==> config.mk <==
export PLATFORM = asap7
export DESIGN_NAME = ext_pipe
export DESIGN_NICKNAME = d
export VERILOG_FILES = /design/src/rtl/cpu_pkg.sv /design/src/rtl/ext_core.sv /design/src/rtl/ext_pipe.sv
export SDC_FILE = /design/constraint.sdc
export NUM_CORES = 1
export LEC_CHECK = 0
export ABC_AREA = 1
export BUFFER_PORTS_ARGS = -buffer_cell BUFx2_ASAP7_75t_R
export CORE_MARGIN = 1
export CORE_UTILIZATION = 35
export CORNER = BC
export CTS_CLUSTER_DIAMETER = 10
export CTS_CLUSTER_SIZE = 25
export DETAILED_ROUTE_END_ITERATION = 6
export PLACE_DENSITY = 0.52
export SYNTH_ARGS = -nofsm -noshare
export SYNTH_HDL_FRONTEND = slang
export SYNTH_HIERARCHICAL = 1
export SYNTH_MINIMUM_KEEP_SIZE = 0
export SYNTH_SLANG_ARGS = --single-unit
==> constraint.sdc <==
# times in ps, capacitances in fF
create_clock -name clk -period 275 [get_ports clk]
set_clock_uncertainty 10 [all_clocks]
set_input_delay 55 -clock clk [delete_from_list [all_inputs] [get_ports clk]]
set_output_delay 55 -clock clk [all_outputs]
set_load 5 [all_outputs]
==> src/rtl/cpu_pkg.sv <==
// cpu_pkg: shared operand-extension modes and default datapath width.
package cpu_pkg;
    localparam int EXT_DATA_W = 16;
    typedef enum logic [1:0] {
        EXT_SIGN = 2'd0,
        EXT_ZERO = 2'd1,
        EXT_PASS = 2'd2
    } ext_mode_t;
endpackage

==> src/rtl/ext_core.sv <==
// ext_core: combinational sign/zero/pass extension above a selectable MSB.
module ext_core
    import cpu_pkg::*;
#(
    parameter int DATA_W = EXT_DATA_W,
    parameter int MSB_W  = $clog2(DATA_W)
) (
    input  logic [DATA_W-1:0] shifted,
    input  logic [MSB_W-1:0]  msb,
    input  logic [1:0]        mode,
    output logic [DATA_W-1:0] data
);
    logic [DATA_W-1:0] hi;
    logic [DATA_W-1:0] above;
    assign hi = {DATA_W{1'b1}} << msb;
    // shifting once more clears to zero at msb = DATA_W-1, so ZERO keeps all bits
    assign above = hi << 1;
    assign data = mode == EXT_SIGN ? (shifted[msb] ? shifted | hi : shifted & ~hi)
                : mode == EXT_ZERO ? shifted & ~above
                : shifted;
endmodule

==> src/rtl/ext_pipe.sv <==
// ext_pipe: two-stage valid/ready operand extender (shift + overflow, then extend).
module ext_pipe
    import cpu_pkg::*;
#(
    parameter int DATA_W  = EXT_DATA_W,
    parameter int MSB_W   = $clog2(DATA_W),
    parameter int SHIFT_W = 2
) (
    input  logic               clk,
    input  logic               rst_n,
    input  logic               in_valid,
    output logic               in_ready,
    input  logic [DATA_W-1:0]  in_data,
    input  logic [MSB_W-1:0]   in_msb,
    input  logic [SHIFT_W-1:0] in_shift,
    input  logic [1:0]         in_mode,
    output logic               out_valid,
    input  logic               out_ready,
    output logic [DATA_W-1:0]  out_data,
    output logic               out_ovf
);
    localparam int MAX_SH = (1 << SHIFT_W) - 1;
    logic [DATA_W+MAX_SH-1:0] wide;
    logic                     s1_valid;
    logic [DATA_W-1:0]        s1_shifted;
    logic [MSB_W-1:0]         s1_msb;
    logic [1:0]               s1_mode;
    logic                     s1_ovf;
    logic [DATA_W-1:0]        ext_data;
    logic                     s1_en;
    logic                     s2_en;
    // bits pushed above DATA_W-1 land in the extra top bits of wide
    assign wide     = {{MAX_SH{1'b0}}, in_data} << in_shift;
    assign s2_en    = !out_valid || out_ready;
    assign s1_en    = !s1_valid || s2_en;
    assign in_ready = s1_en;
    ext_core #(.DATA_W(DATA_W), .MSB_W(MSB_W)) core (
        .shifted (s1_shifted),
        .msb     (s1_msb),
        .mode    (s1_mode),
        .data    (ext_data)
    );
    always_ff @(posedge clk or negedge rst_n) begin
        if (!rst_n) begin
            s1_valid   <= 1'b0;
            s1_shifted <= '0;
            s1_msb     <= '0;
            s1_mode    <= '0;
            s1_ovf     <= 1'b0;
            out_valid  <= 1'b0;
            out_data   <= '0;
            out_ovf    <= 1'b0;
        end else begin
            if (s1_en) begin
                s1_valid <= in_valid;
                if (in_valid) begin
                    s1_shifted <= wide[DATA_W-1:0];
                    s1_ovf     <= |wide[DATA_W+MAX_SH-1:DATA_W];
                    s1_msb     <= in_msb;
                    s1_mode    <= in_mode;
                end
            end
            if (s2_en) begin
                out_valid <= s1_valid;
                if (s1_valid) begin
                    out_data <= ext_data;
                    out_ovf  <= s1_ovf;
                end
            end
        end
    end
endmodule

* After elaboration in Yosys (flattened, before gate mapping)
Cells that the tools add are included.
** Word-level totals
- Input port bits :: 28
- Bits in registers :: 42
- Output and inout bits :: 19
- Word-level logic and storage cells :: 30
** Operators by class
- Order comparisons :: 1
- Reductions and logical operators :: 8
- Bitwise logic cells :: 5
- Shift-type cells :: 2
- Equality and inequality tests :: 1
- Multiplexer cells :: 5
** Operators with widths (number)
- $mux W16 :: 3
- $and A16 B16 Y16 :: 2
- $not A16 Y16 :: 2
- $shl A16 B2 Y19 :: 1
- $or A16 B16 Y16 :: 1
- $shl A16 B4 Y16 const A :: 1
- $lt A4 B5 Y1 const B :: 1
- $bmux W1 S4 :: 1
- $reduce_and A2 Y1 :: 2
- $reduce_or A3 Y1 :: 1
- $eq A2 B1 Y1 const B :: 1
- $logic_not A1 Y1 :: 2
- $logic_not A2 Y1 :: 1
- $logic_or A1 B1 Y1 :: 2
- $mux W1 :: 1

* Longest topological paths before layout
Gate-level depths: netlist of run 1.
- Depth in word-level cells :: 5
- Depth in mapped cells :: 10
- Gate-level depth less buffers :: 9

* Hierarchy
Netlist of run 1, hierarchy kept.
** Modules (own cells, without submodules)
- ext_pipe :: cells each 270, seq. area each 15.921 um^2, area an instance 36.596 um^2, times used 1
- ext_core :: cells each 146, seq. area each 0.000 um^2, area an instance 14.143 um^2, times used 1

* Least setup slack after synthesis of run 1
OpenSTA, ideal clock, no wires.
- Kind :: flip-flop to flip-flop
- From :: reg s1_msb[2]
- To :: reg out_data[15]
- Cell stages (with the launch flop) :: 10
- Path slack :: 64.1 ps
- Buffers on the path :: 0
- Setup time :: 14.7 ps
- Arrival time :: 186.2 ps
- Data required time :: 250.3 ps
- Period minus slack after synthesis :: 210.9 ps
- Cell sequence :: DFFASRHQNx1 INVx1 INVx3 NAND2x1 AOI21x1 NAND2x1 NAND2x2 NOR2x2 OAI21x1 AO21x1
** On the way
- Cells in the longest elaborated chain, start to end :: 5
- Elaborated cells on any way between the ends :: 11
- Those cells by class :: shift: 1; mux: 5; bitwise: 5
** RTL lines
- start: declaration :: line ext_pipe.sv:26 : logic [MSB_W-1:0] s1_msb;
- start signal: assignment :: line ext_pipe.sv:59 : s1_msb <= in_msb;
- $shl A16 B4 Y16 :: line ext_core.sv:15 : assign hi = {DATA_W{1'b1}} << msb;
- $not A16 Y16, on equally long branches :: line ext_core.sv:19, ext_core.sv:18
- $and A16 B16 Y16, on equally long branches :: line ext_core.sv:19, ext_core.sv:18
- $mux W16, on equally long branches :: line ext_core.sv:19, ext_core.sv:18
- $mux W16 (*) :: line ext_core.sv:18 : assign data = mode == EXT_SIGN ? (shifted[msb] ? shifted | hi : shifted & ~hi)
- net ext_data[15] :: line ext_pipe.sv:29 : logic [DATA_W-1:0] ext_data;
- end signal: assignment :: line ext_pipe.sv:66 : out_data <= ext_data;
- end: declaration :: line ext_pipe.sv:19 : output logic [DATA_W-1:0] out_data,
The timed path passes the listed nets; every way through them passes the cells marked *. The select of a mux whose other input is x is not followed.
A chain may end at the register's enable or synchronous reset.

* Worst setup path in the final report of run 1
- From :: reg s1_msb[1]
- To :: reg out_data[15]
Same word-level chain as after synthesis.

==> results of run 1 <==
[power by group through the flow]
stage	clock network [mW]	registers, mW	logic [mW]
2_1_floorplan	0	0.287	0.396
5_1_grt	0.178	0.287	0.485
6_report	0.168	0.284	0.458
3_3_place_gp	0	0.290	0.462
4_1_cts	0.172	0.285	0.464
3_5_place_dp	0	0.290	0.464
[Yosys cell counts, drive strengths merged]
master	instances
NOR3	6
TIEHI	1
OA22	1
BUF	19
OAI22	5
NOR2	67
AOI21	17
AO221	3
OA21	14
OR3	1
INV	72
NAND2	67
AO22	1
AOI211	1
AND4	1
OAI21	54
AND3	5
DFFASRHQN	42
AND2	7
AO21	32
[registers in the layout, summed over array words and instances (netlist names)]
register and count:
out_data 16, out_ovf 1, out_valid 1, s1_mode 2, s1_msb 4, s1_ovf 1, s1_shifted 16, s1_valid 1
[worst reg2reg max path, stage delays in order, from the launching register on]
cell and delay, ps:
DFFASRHQNx1 47, INVx1 45, OAI21x1 19, NOR2x1 12
OAI21x1 14, NAND2x2 29, NOR2x2 27, OAI21x1 13
AO21x1 15
[kinds of logic (layout without fill, tap and decap cells)]
group	after synthesis	count (layout)	share of synthesized area
AO/OA/AOI/OAI	128	128	0.2784
buffers and inverters	91	128	0.1106
flip-flops	42	42	0.3138
other	1	42	0.0008621
AND/OR/NAND/NOR	154	154	0.2963
[worst max path at each step]
stage | from | endpoint | slack, ps
after global routing | s1_msb[1]$_DFFE_PN0P_ | out_data[15]$_DFFE_PN0P_ | 21
after detailed placement | s1_msb[1]$_DFFE_PN0P_ | out_data[15]$_DFFE_PN0P_ | 34
after global placement | s1_msb[1]$_DFFE_PN0P_ | out_data[15]$_DFFE_PN0P_ | 37
after CTS | s1_msb[1]$_DFFE_PN0P_ | out_data[15]$_DFFE_PN0P_ | 31
final | s1_msb[1]$_DFFE_PN0P_ | out_data[15]$_DFFE_PN0P_ | 32
after floorplan | s1_msb[2]$_DFFE_PN0P_ | out_data[15]$_DFFE_PN0P_ | 64
[layer usage]
metal / global-route usage / wire length [um] / up-vias
M1: - / - / 1424
M7: 0 / 0 / -
M3: 0.1197 / 431 / 101
M4: 0.01740 / 57 / 21
M2: 0.1424 / 379 / 1825
M5: 0.01774 / 25 / 0
M6: 0 / 0 / 0
[final cells by class]
class	count	area, um^2	area share
tie	42	1.837	0.03190
multi-input combinational	282	29.16	0.5063
clock buffer	7	0.9769	0.01696
tap	88	2.566	0.04456
inverter	72	3.514	0.06101
sequential	42	15.92	0.2765
timing repair buffer	49	3.616	0.06278
[metrics by stage]
| step | setup slack, ps | instance area [um^2] | std cells | total power, mW |
|---|---|---|---|---|
| finish | 31.88 | 57.59 | 582 | 0.9099 |
| global route | 20.95 | 57.59 | 582 | 0.9506 |
| CTS | 30.96 | 57.59 | 582 | 0.9209 |
| detailed placement | 34.47 | 56.61 | 575 | 0.7536 |
| global placement | 37.16 | 56.61 | 575 | 0.7515 |
| floorplan | 64.06 | 52.53 | 457 | 0.6825 |
==> flow_summary.toml, run 1 <==
[power]
p_clk_frac = 0.184
intPower_uw = 509.6
power-per-cell-area_nw_per_um2 = 15800
netSwitchingFraction = 0.4399
power.static_leakage_nw = 27.60
power.share.sequential = 0.312
power.switching_uw = 400.3
combinationalPowerShare = 0.504
vdd_drop_max_v = 0.003034

[sta]
unrepaired_setup_endpoints_after_global_routing = "false"
max-slew-margin-rel = 0.5553
totalNegativeSetupSlack_ps = 0
period_needed_ps = 243.1
max_freq_mhz = 4113
finalHoldViolations = 0
finalCritPeriodShare = 0.8841
holdWs_ps = 8.440
worst_pin_slew_ps = 142.3
timing.final.max_slew_violations = 0
setup-violations-final = 0

[place]
detailed_place_hpwl_um = 742.1
finalWeightedCongestion = 0.5545
port_bufs = 46

[setup_path]
critPathTopFamily = "simple AND/OR/NAND/NOR gates"
reg2reg_from = "s1_msb[1]$_DFFE_PN0P_"
timing.critical_path.slowest_cell_delay_ps = 47
worst_r2r_endpoint = "out_data[15]$_DFFE_PN0P_"
worstSetupEndpointType = "flop"
worstPathMaxFanout = 10
reg2reg_slack_ps = 32
timing.critical_path.required_ps = 294
timing.critical_path.slowest_stage_cell = "DFFASRHQNx1"
worst-r2r-cell-count = 8
critical_path.cell_chain = "INVx1, OAI21x1, NOR2x1, OAI21x1, NAND2x2, NOR2x2, OAI21x1, AO21x1"
crit_path_start_kind = "flop"
critical_path_cell_count = 8
worstPathBufferInverterCount = 1
crit_top_cell = "OAI21x1"
critPathKind = "reg2reg"
critical_path_arrival_ps = 262

[logic_synthesis]
synth.top_cells.by_area = "DFFASRHQNx1 31%, OAI21x1 12%, NOR2x1 11%"
yosysSeqAreaShare = 0.3138
synth_top_cell_area_share = 0.3138
synthesis.instances = 416
yosys_warnings = 33
netlist_area_um2 = 50.74
post-synth-top-area-cell = "DFFASRHQNx1"
yosys.cell_types.count = 29
ys_seq_elements = 42
avgSynthCellArea_um2 = 0.1220

[outcome]
result_of_the_run = "completed"

[detailed_routing]
detail_route.iter0.violations = 75
detail_route.vias_per_cell = 5.792
vias = 3371
drt_drc_violations_left = 0
routed_wire_length_per_instance_um = 1.534
ant_nets = 0
drt_pass1_iterations = 4
route.final.wire_length_um = 893

[floorplan]
count_of_boundary_i_o_pins = 47
die-width_um = 14.04
std_cell_rows = 44
start_util = 0.3563
dieArea_um2 = 197.1
die_height_um = 14.04
coreArea_um2 = 142.4

[finish]
most_common_library_cell_in_the_layout_ignoring_fill_and_taps = "NOR2x1"
antenna_cells_inserted = 0
layout-drive-gt1-share = 0.2308
fill_cells = 777
final_nets = 522
mostFrequentLayoutCells = "63 x NOR2x1, 55 x INVx1, 54 x OAI21x1"
signed_area_change_from_the_synthesized_netlist_to_the_final_layout_pct = 13.51
fin_util = 0.4044

[cts]
clock-root-buffer = "BUFx4"
cts_tree = "built"
cts-buffers-inserted = 5
ctsHtreeMaxLevel = 2
post_cts.resized_instances = 0
cts_post_setup_buffers_inserted = 0
tritoncts_num_sinks = 42
post_cts_hold_buffer_count = 0
clock_latency_ps = 43
cts_max_path_buffers = 2
path_clk_slew_ps = 19

[worst_hold_path]
min_delay_path_depth = 2
timing.hold.worst.start = "out_ready"
whs_endpoint = "out_valid$_DFFE_PN0P_"
min-delay-path-class = "in2reg"

[global_routing]
grt_pass1_wl_um = 1570
grt_pass1_vias = 3384
grt-ovfl-total = 0
grt_start_max_net_pins = 43
grt_use_total = 0.06102

[job]
drv.max_cap_violation_count = 0
(Power assumes the default switching activity.)
==> run 2, diff against run 1 <==
--- a/config.mk
+++ b/config.mk
@@ -13,7 +13,7 @@
 export CTS_CLUSTER_DIAMETER = 10
 export CTS_CLUSTER_SIZE = 25
 export DETAILED_ROUTE_END_ITERATION = 6
-export PLACE_DENSITY = 0.52
+export PLACE_DENSITY = 0.54
 export SYNTH_ARGS = -nofsm -noshare
 export SYNTH_HDL_FRONTEND = slang
 export SYNTH_HIERARCHICAL = 1
==> constraint.sdc (replaced) <==
# times in ps, capacitances in fF
create_clock -name clk -period 220 [get_ports clk]
set_clock_uncertainty 10 [all_clocks]
set_input_delay 44 -clock clk [delete_from_list [all_inputs] [get_ports clk]]
set_output_delay 44 -clock clk [all_outputs]
set_load 5 [all_outputs]
==> run 2 against run 1 <==
Register-to-register slack worse by 24 ps. Combinational power rose by 31%. First-iteration DRC count fell by 6.7%. Sequential power is 25% higher. Via count is 2.0% higher. Final cell count grew 3.3%. Hold slack lost 5.3 ps.
==> flow_summary.toml, run 2 (synthesis gave the netlist of run 1 again) <==
[floorplan]
start_util = 0.3563
std_cell_rows = 44
die-width_um = 14.04
die_height_um = 14.04
dieArea_um2 = 197.1
count_of_boundary_i_o_pins = 47
coreArea_um2 = 142.4

[detailed_routing]
detail_route.iter0.violations = 70
ant_nets = 0
vias = 3437
routed_wire_length_per_instance_um = 1.494
route.final.wire_length_um = 898
detail_route.vias_per_cell = 5.719
drt_drc_violations_left = 0
drt_pass1_iterations = 2

[finish]
layout-drive-gt1-share = 0.2612
mostFrequentLayoutCells = "63 x NOR2x1, 54 x INVx1, 54 x OAI21x1"
antenna_cells_inserted = 0
most_common_library_cell_in_the_layout_ignoring_fill_and_taps = "NOR2x1"
fill_cells = 809
largest_registers = "out_data: 16 flops, s1_shifted: 16 flops, s1_msb: 4 flops"
final_cells = 601
final_nets = 540
signed_area_change_from_the_synthesized_netlist_to_the_final_layout_pct = 17.24

[cts]
clock-root-buffer = "BUFx4"
path_clk_slew_ps = 19
cts-buffers-inserted = 5
tritoncts_num_sinks = 42
clock_latency_ps = 43
cts_max_path_buffers = 2
cts_tree = "built"
ctsHtreeMaxLevel = 2

[setup_path]
worstSetupEndpointType = "flop"
critPathKind = "reg2reg"
timing.critical_path.required_ps = 239
crit_path_start_kind = "flop"
worstPathMaxFanout = 7
critical_path_arrival_ps = 231

[global_routing]
grt_pass1_vias = 3284
grt_use_total = 0.05931
grt-ovfl-total = 0
grt_pass1_wl_um = 1546
grt_start_max_net_pins = 43

[sta]
worst_pin_slew_ps = 138.4
holdWs_ps = 3.118
pnr_worst_setup_slack_ps = 8.188
max-slew-margin-rel = 0.5676
setup-violations-final = 0
unrepaired_setup_endpoints_after_global_routing = "false"
finalCritPeriodShare = 0.9628
timing.final.max_slew_violations = 0
totalNegativeSetupSlack_ps = 0
max_freq_mhz = 4721
period_needed_ps = 211.8
finalHoldViolations = 0

[place]
finalWeightedCongestion = 0.5340
placement.setup.worst_slack_ps = 7.511
port_bufs = 46
detailed_place_hpwl_um = 755.8
dp.cells = 588

[outcome]
result_of_the_run = "completed"

[worst_hold_path]
min-delay-path-class = "in2reg"

[power]
power.static_leakage_nw = 29.20
vdd_drop_max_v = 0.004653
report.power.total_mw = 1.160
power-per-cell-area_nw_per_um2 = 19500

[job]
drv.max_cap_violation_count = 0
[run 2: cell types whose count changed in the layout (fill, tap and decap cells not counted)]
| cell | delta |
|---|---|
| BUFx12 | -1 |
| BUFx2 | +1 |
| BUFx3 | +12 |
| BUFx6f | +5 |
| BUFx8 | +1 |
| INVx1 | -1 |
| INVx2 | +1 |
| INVx4 | +1 |
[run 2: per-stage QoR]
stage / cell area [um^2] / utilization
after global routing: 59.49 / 0.4177
after detailed placement: 58.04 / 0.4076
after floorplan: 52.53 / -
final: 59.49 / 0.4177
after CTS: 59.12 / 0.4151
after global placement: 58.04 / 0.4076
[run 2: what timing repair did]
action | in CTS | in global routing
setup buffers | 0 | 3
endpoints found under the setup margin | 0 | 14
hold endpoints to repair | 1 | 1
resized for setup | 0 | 2
hold buffers | 1 | 1
[run 2: final timing paths]
| path | start | to | slack, ps | depth (start not counted) |
|---|---|---|---|---|
| min in group asynchronous | rst_n | out_data[0]$_DFFE_PN0P_ | 15 | 1 |
| max reg2reg | s1_msb[2]$_DFFE_PN0P_ | out_data[15]$_DFFE_PN0P_ | 8 | 9 |
| max | s1_msb[2]$_DFFE_PN0P_ | out_data[15]$_DFFE_PN0P_ | 8 | 9 |
| min | in_mode[1] | s1_mode[1]$_DFFE_PN0P_ | 3 | 3 |
| max in group asynchronous | rst_n | out_valid$_DFFE_PN0P_ | 157 | 1 |
| min reg2reg | s1_mode[0]$_DFFE_PN0P_ | s1_mode[0]$_DFFE_PN0P_ | 28 | 1 |
[run 2: final cells by class]
cell class	count	area, um^2	area share
clock buffers	7	0.9185	0.01544
tie cells	42	1.837	0.03088
inverters	72	3.528	0.05931
well taps	88	2.566	0.04314
clock inverters	1	0.08748	0.001471
multi-input cells	282	29.16	0.4902
repair buffers	67	5.468	0.09191
flip-flops and latches	42	15.92	0.2676
[run 2: power by group]
group | total (mW) | switching, mW | leakage [nW] | internal (mW)
clock | 0.206 | 0.0973 | 0.826 | 0.108
sequential | 0.355 | 0.0397 | 4.80 | 0.315
combinational | 0.599 | 0.373 | 23.6 | 0.227
total | 1.16 | 0.510 | 29.2 | 0.650
[run 2: routing by layer]
metal	wire, um	track usage	vias to the layer above
M7	0	0	-
M4	59	0.01801	20
M5	21	0.01521	0
M1	-	-	1461
M6	0	0	0
M3	436	0.1194	102
M2	381	0.1354	1854
[run 2: critical path, cell delays in order (launching register included)]
cell and delay [ps]:
DFFASRHQNx1 47, INVx1 25, INVx3 13, NAND2x1 9
AOI21x1 11, NAND2x1 11, NAND2x2 19, NOR2x2 23
OAI21x1 12, AO21x1 15
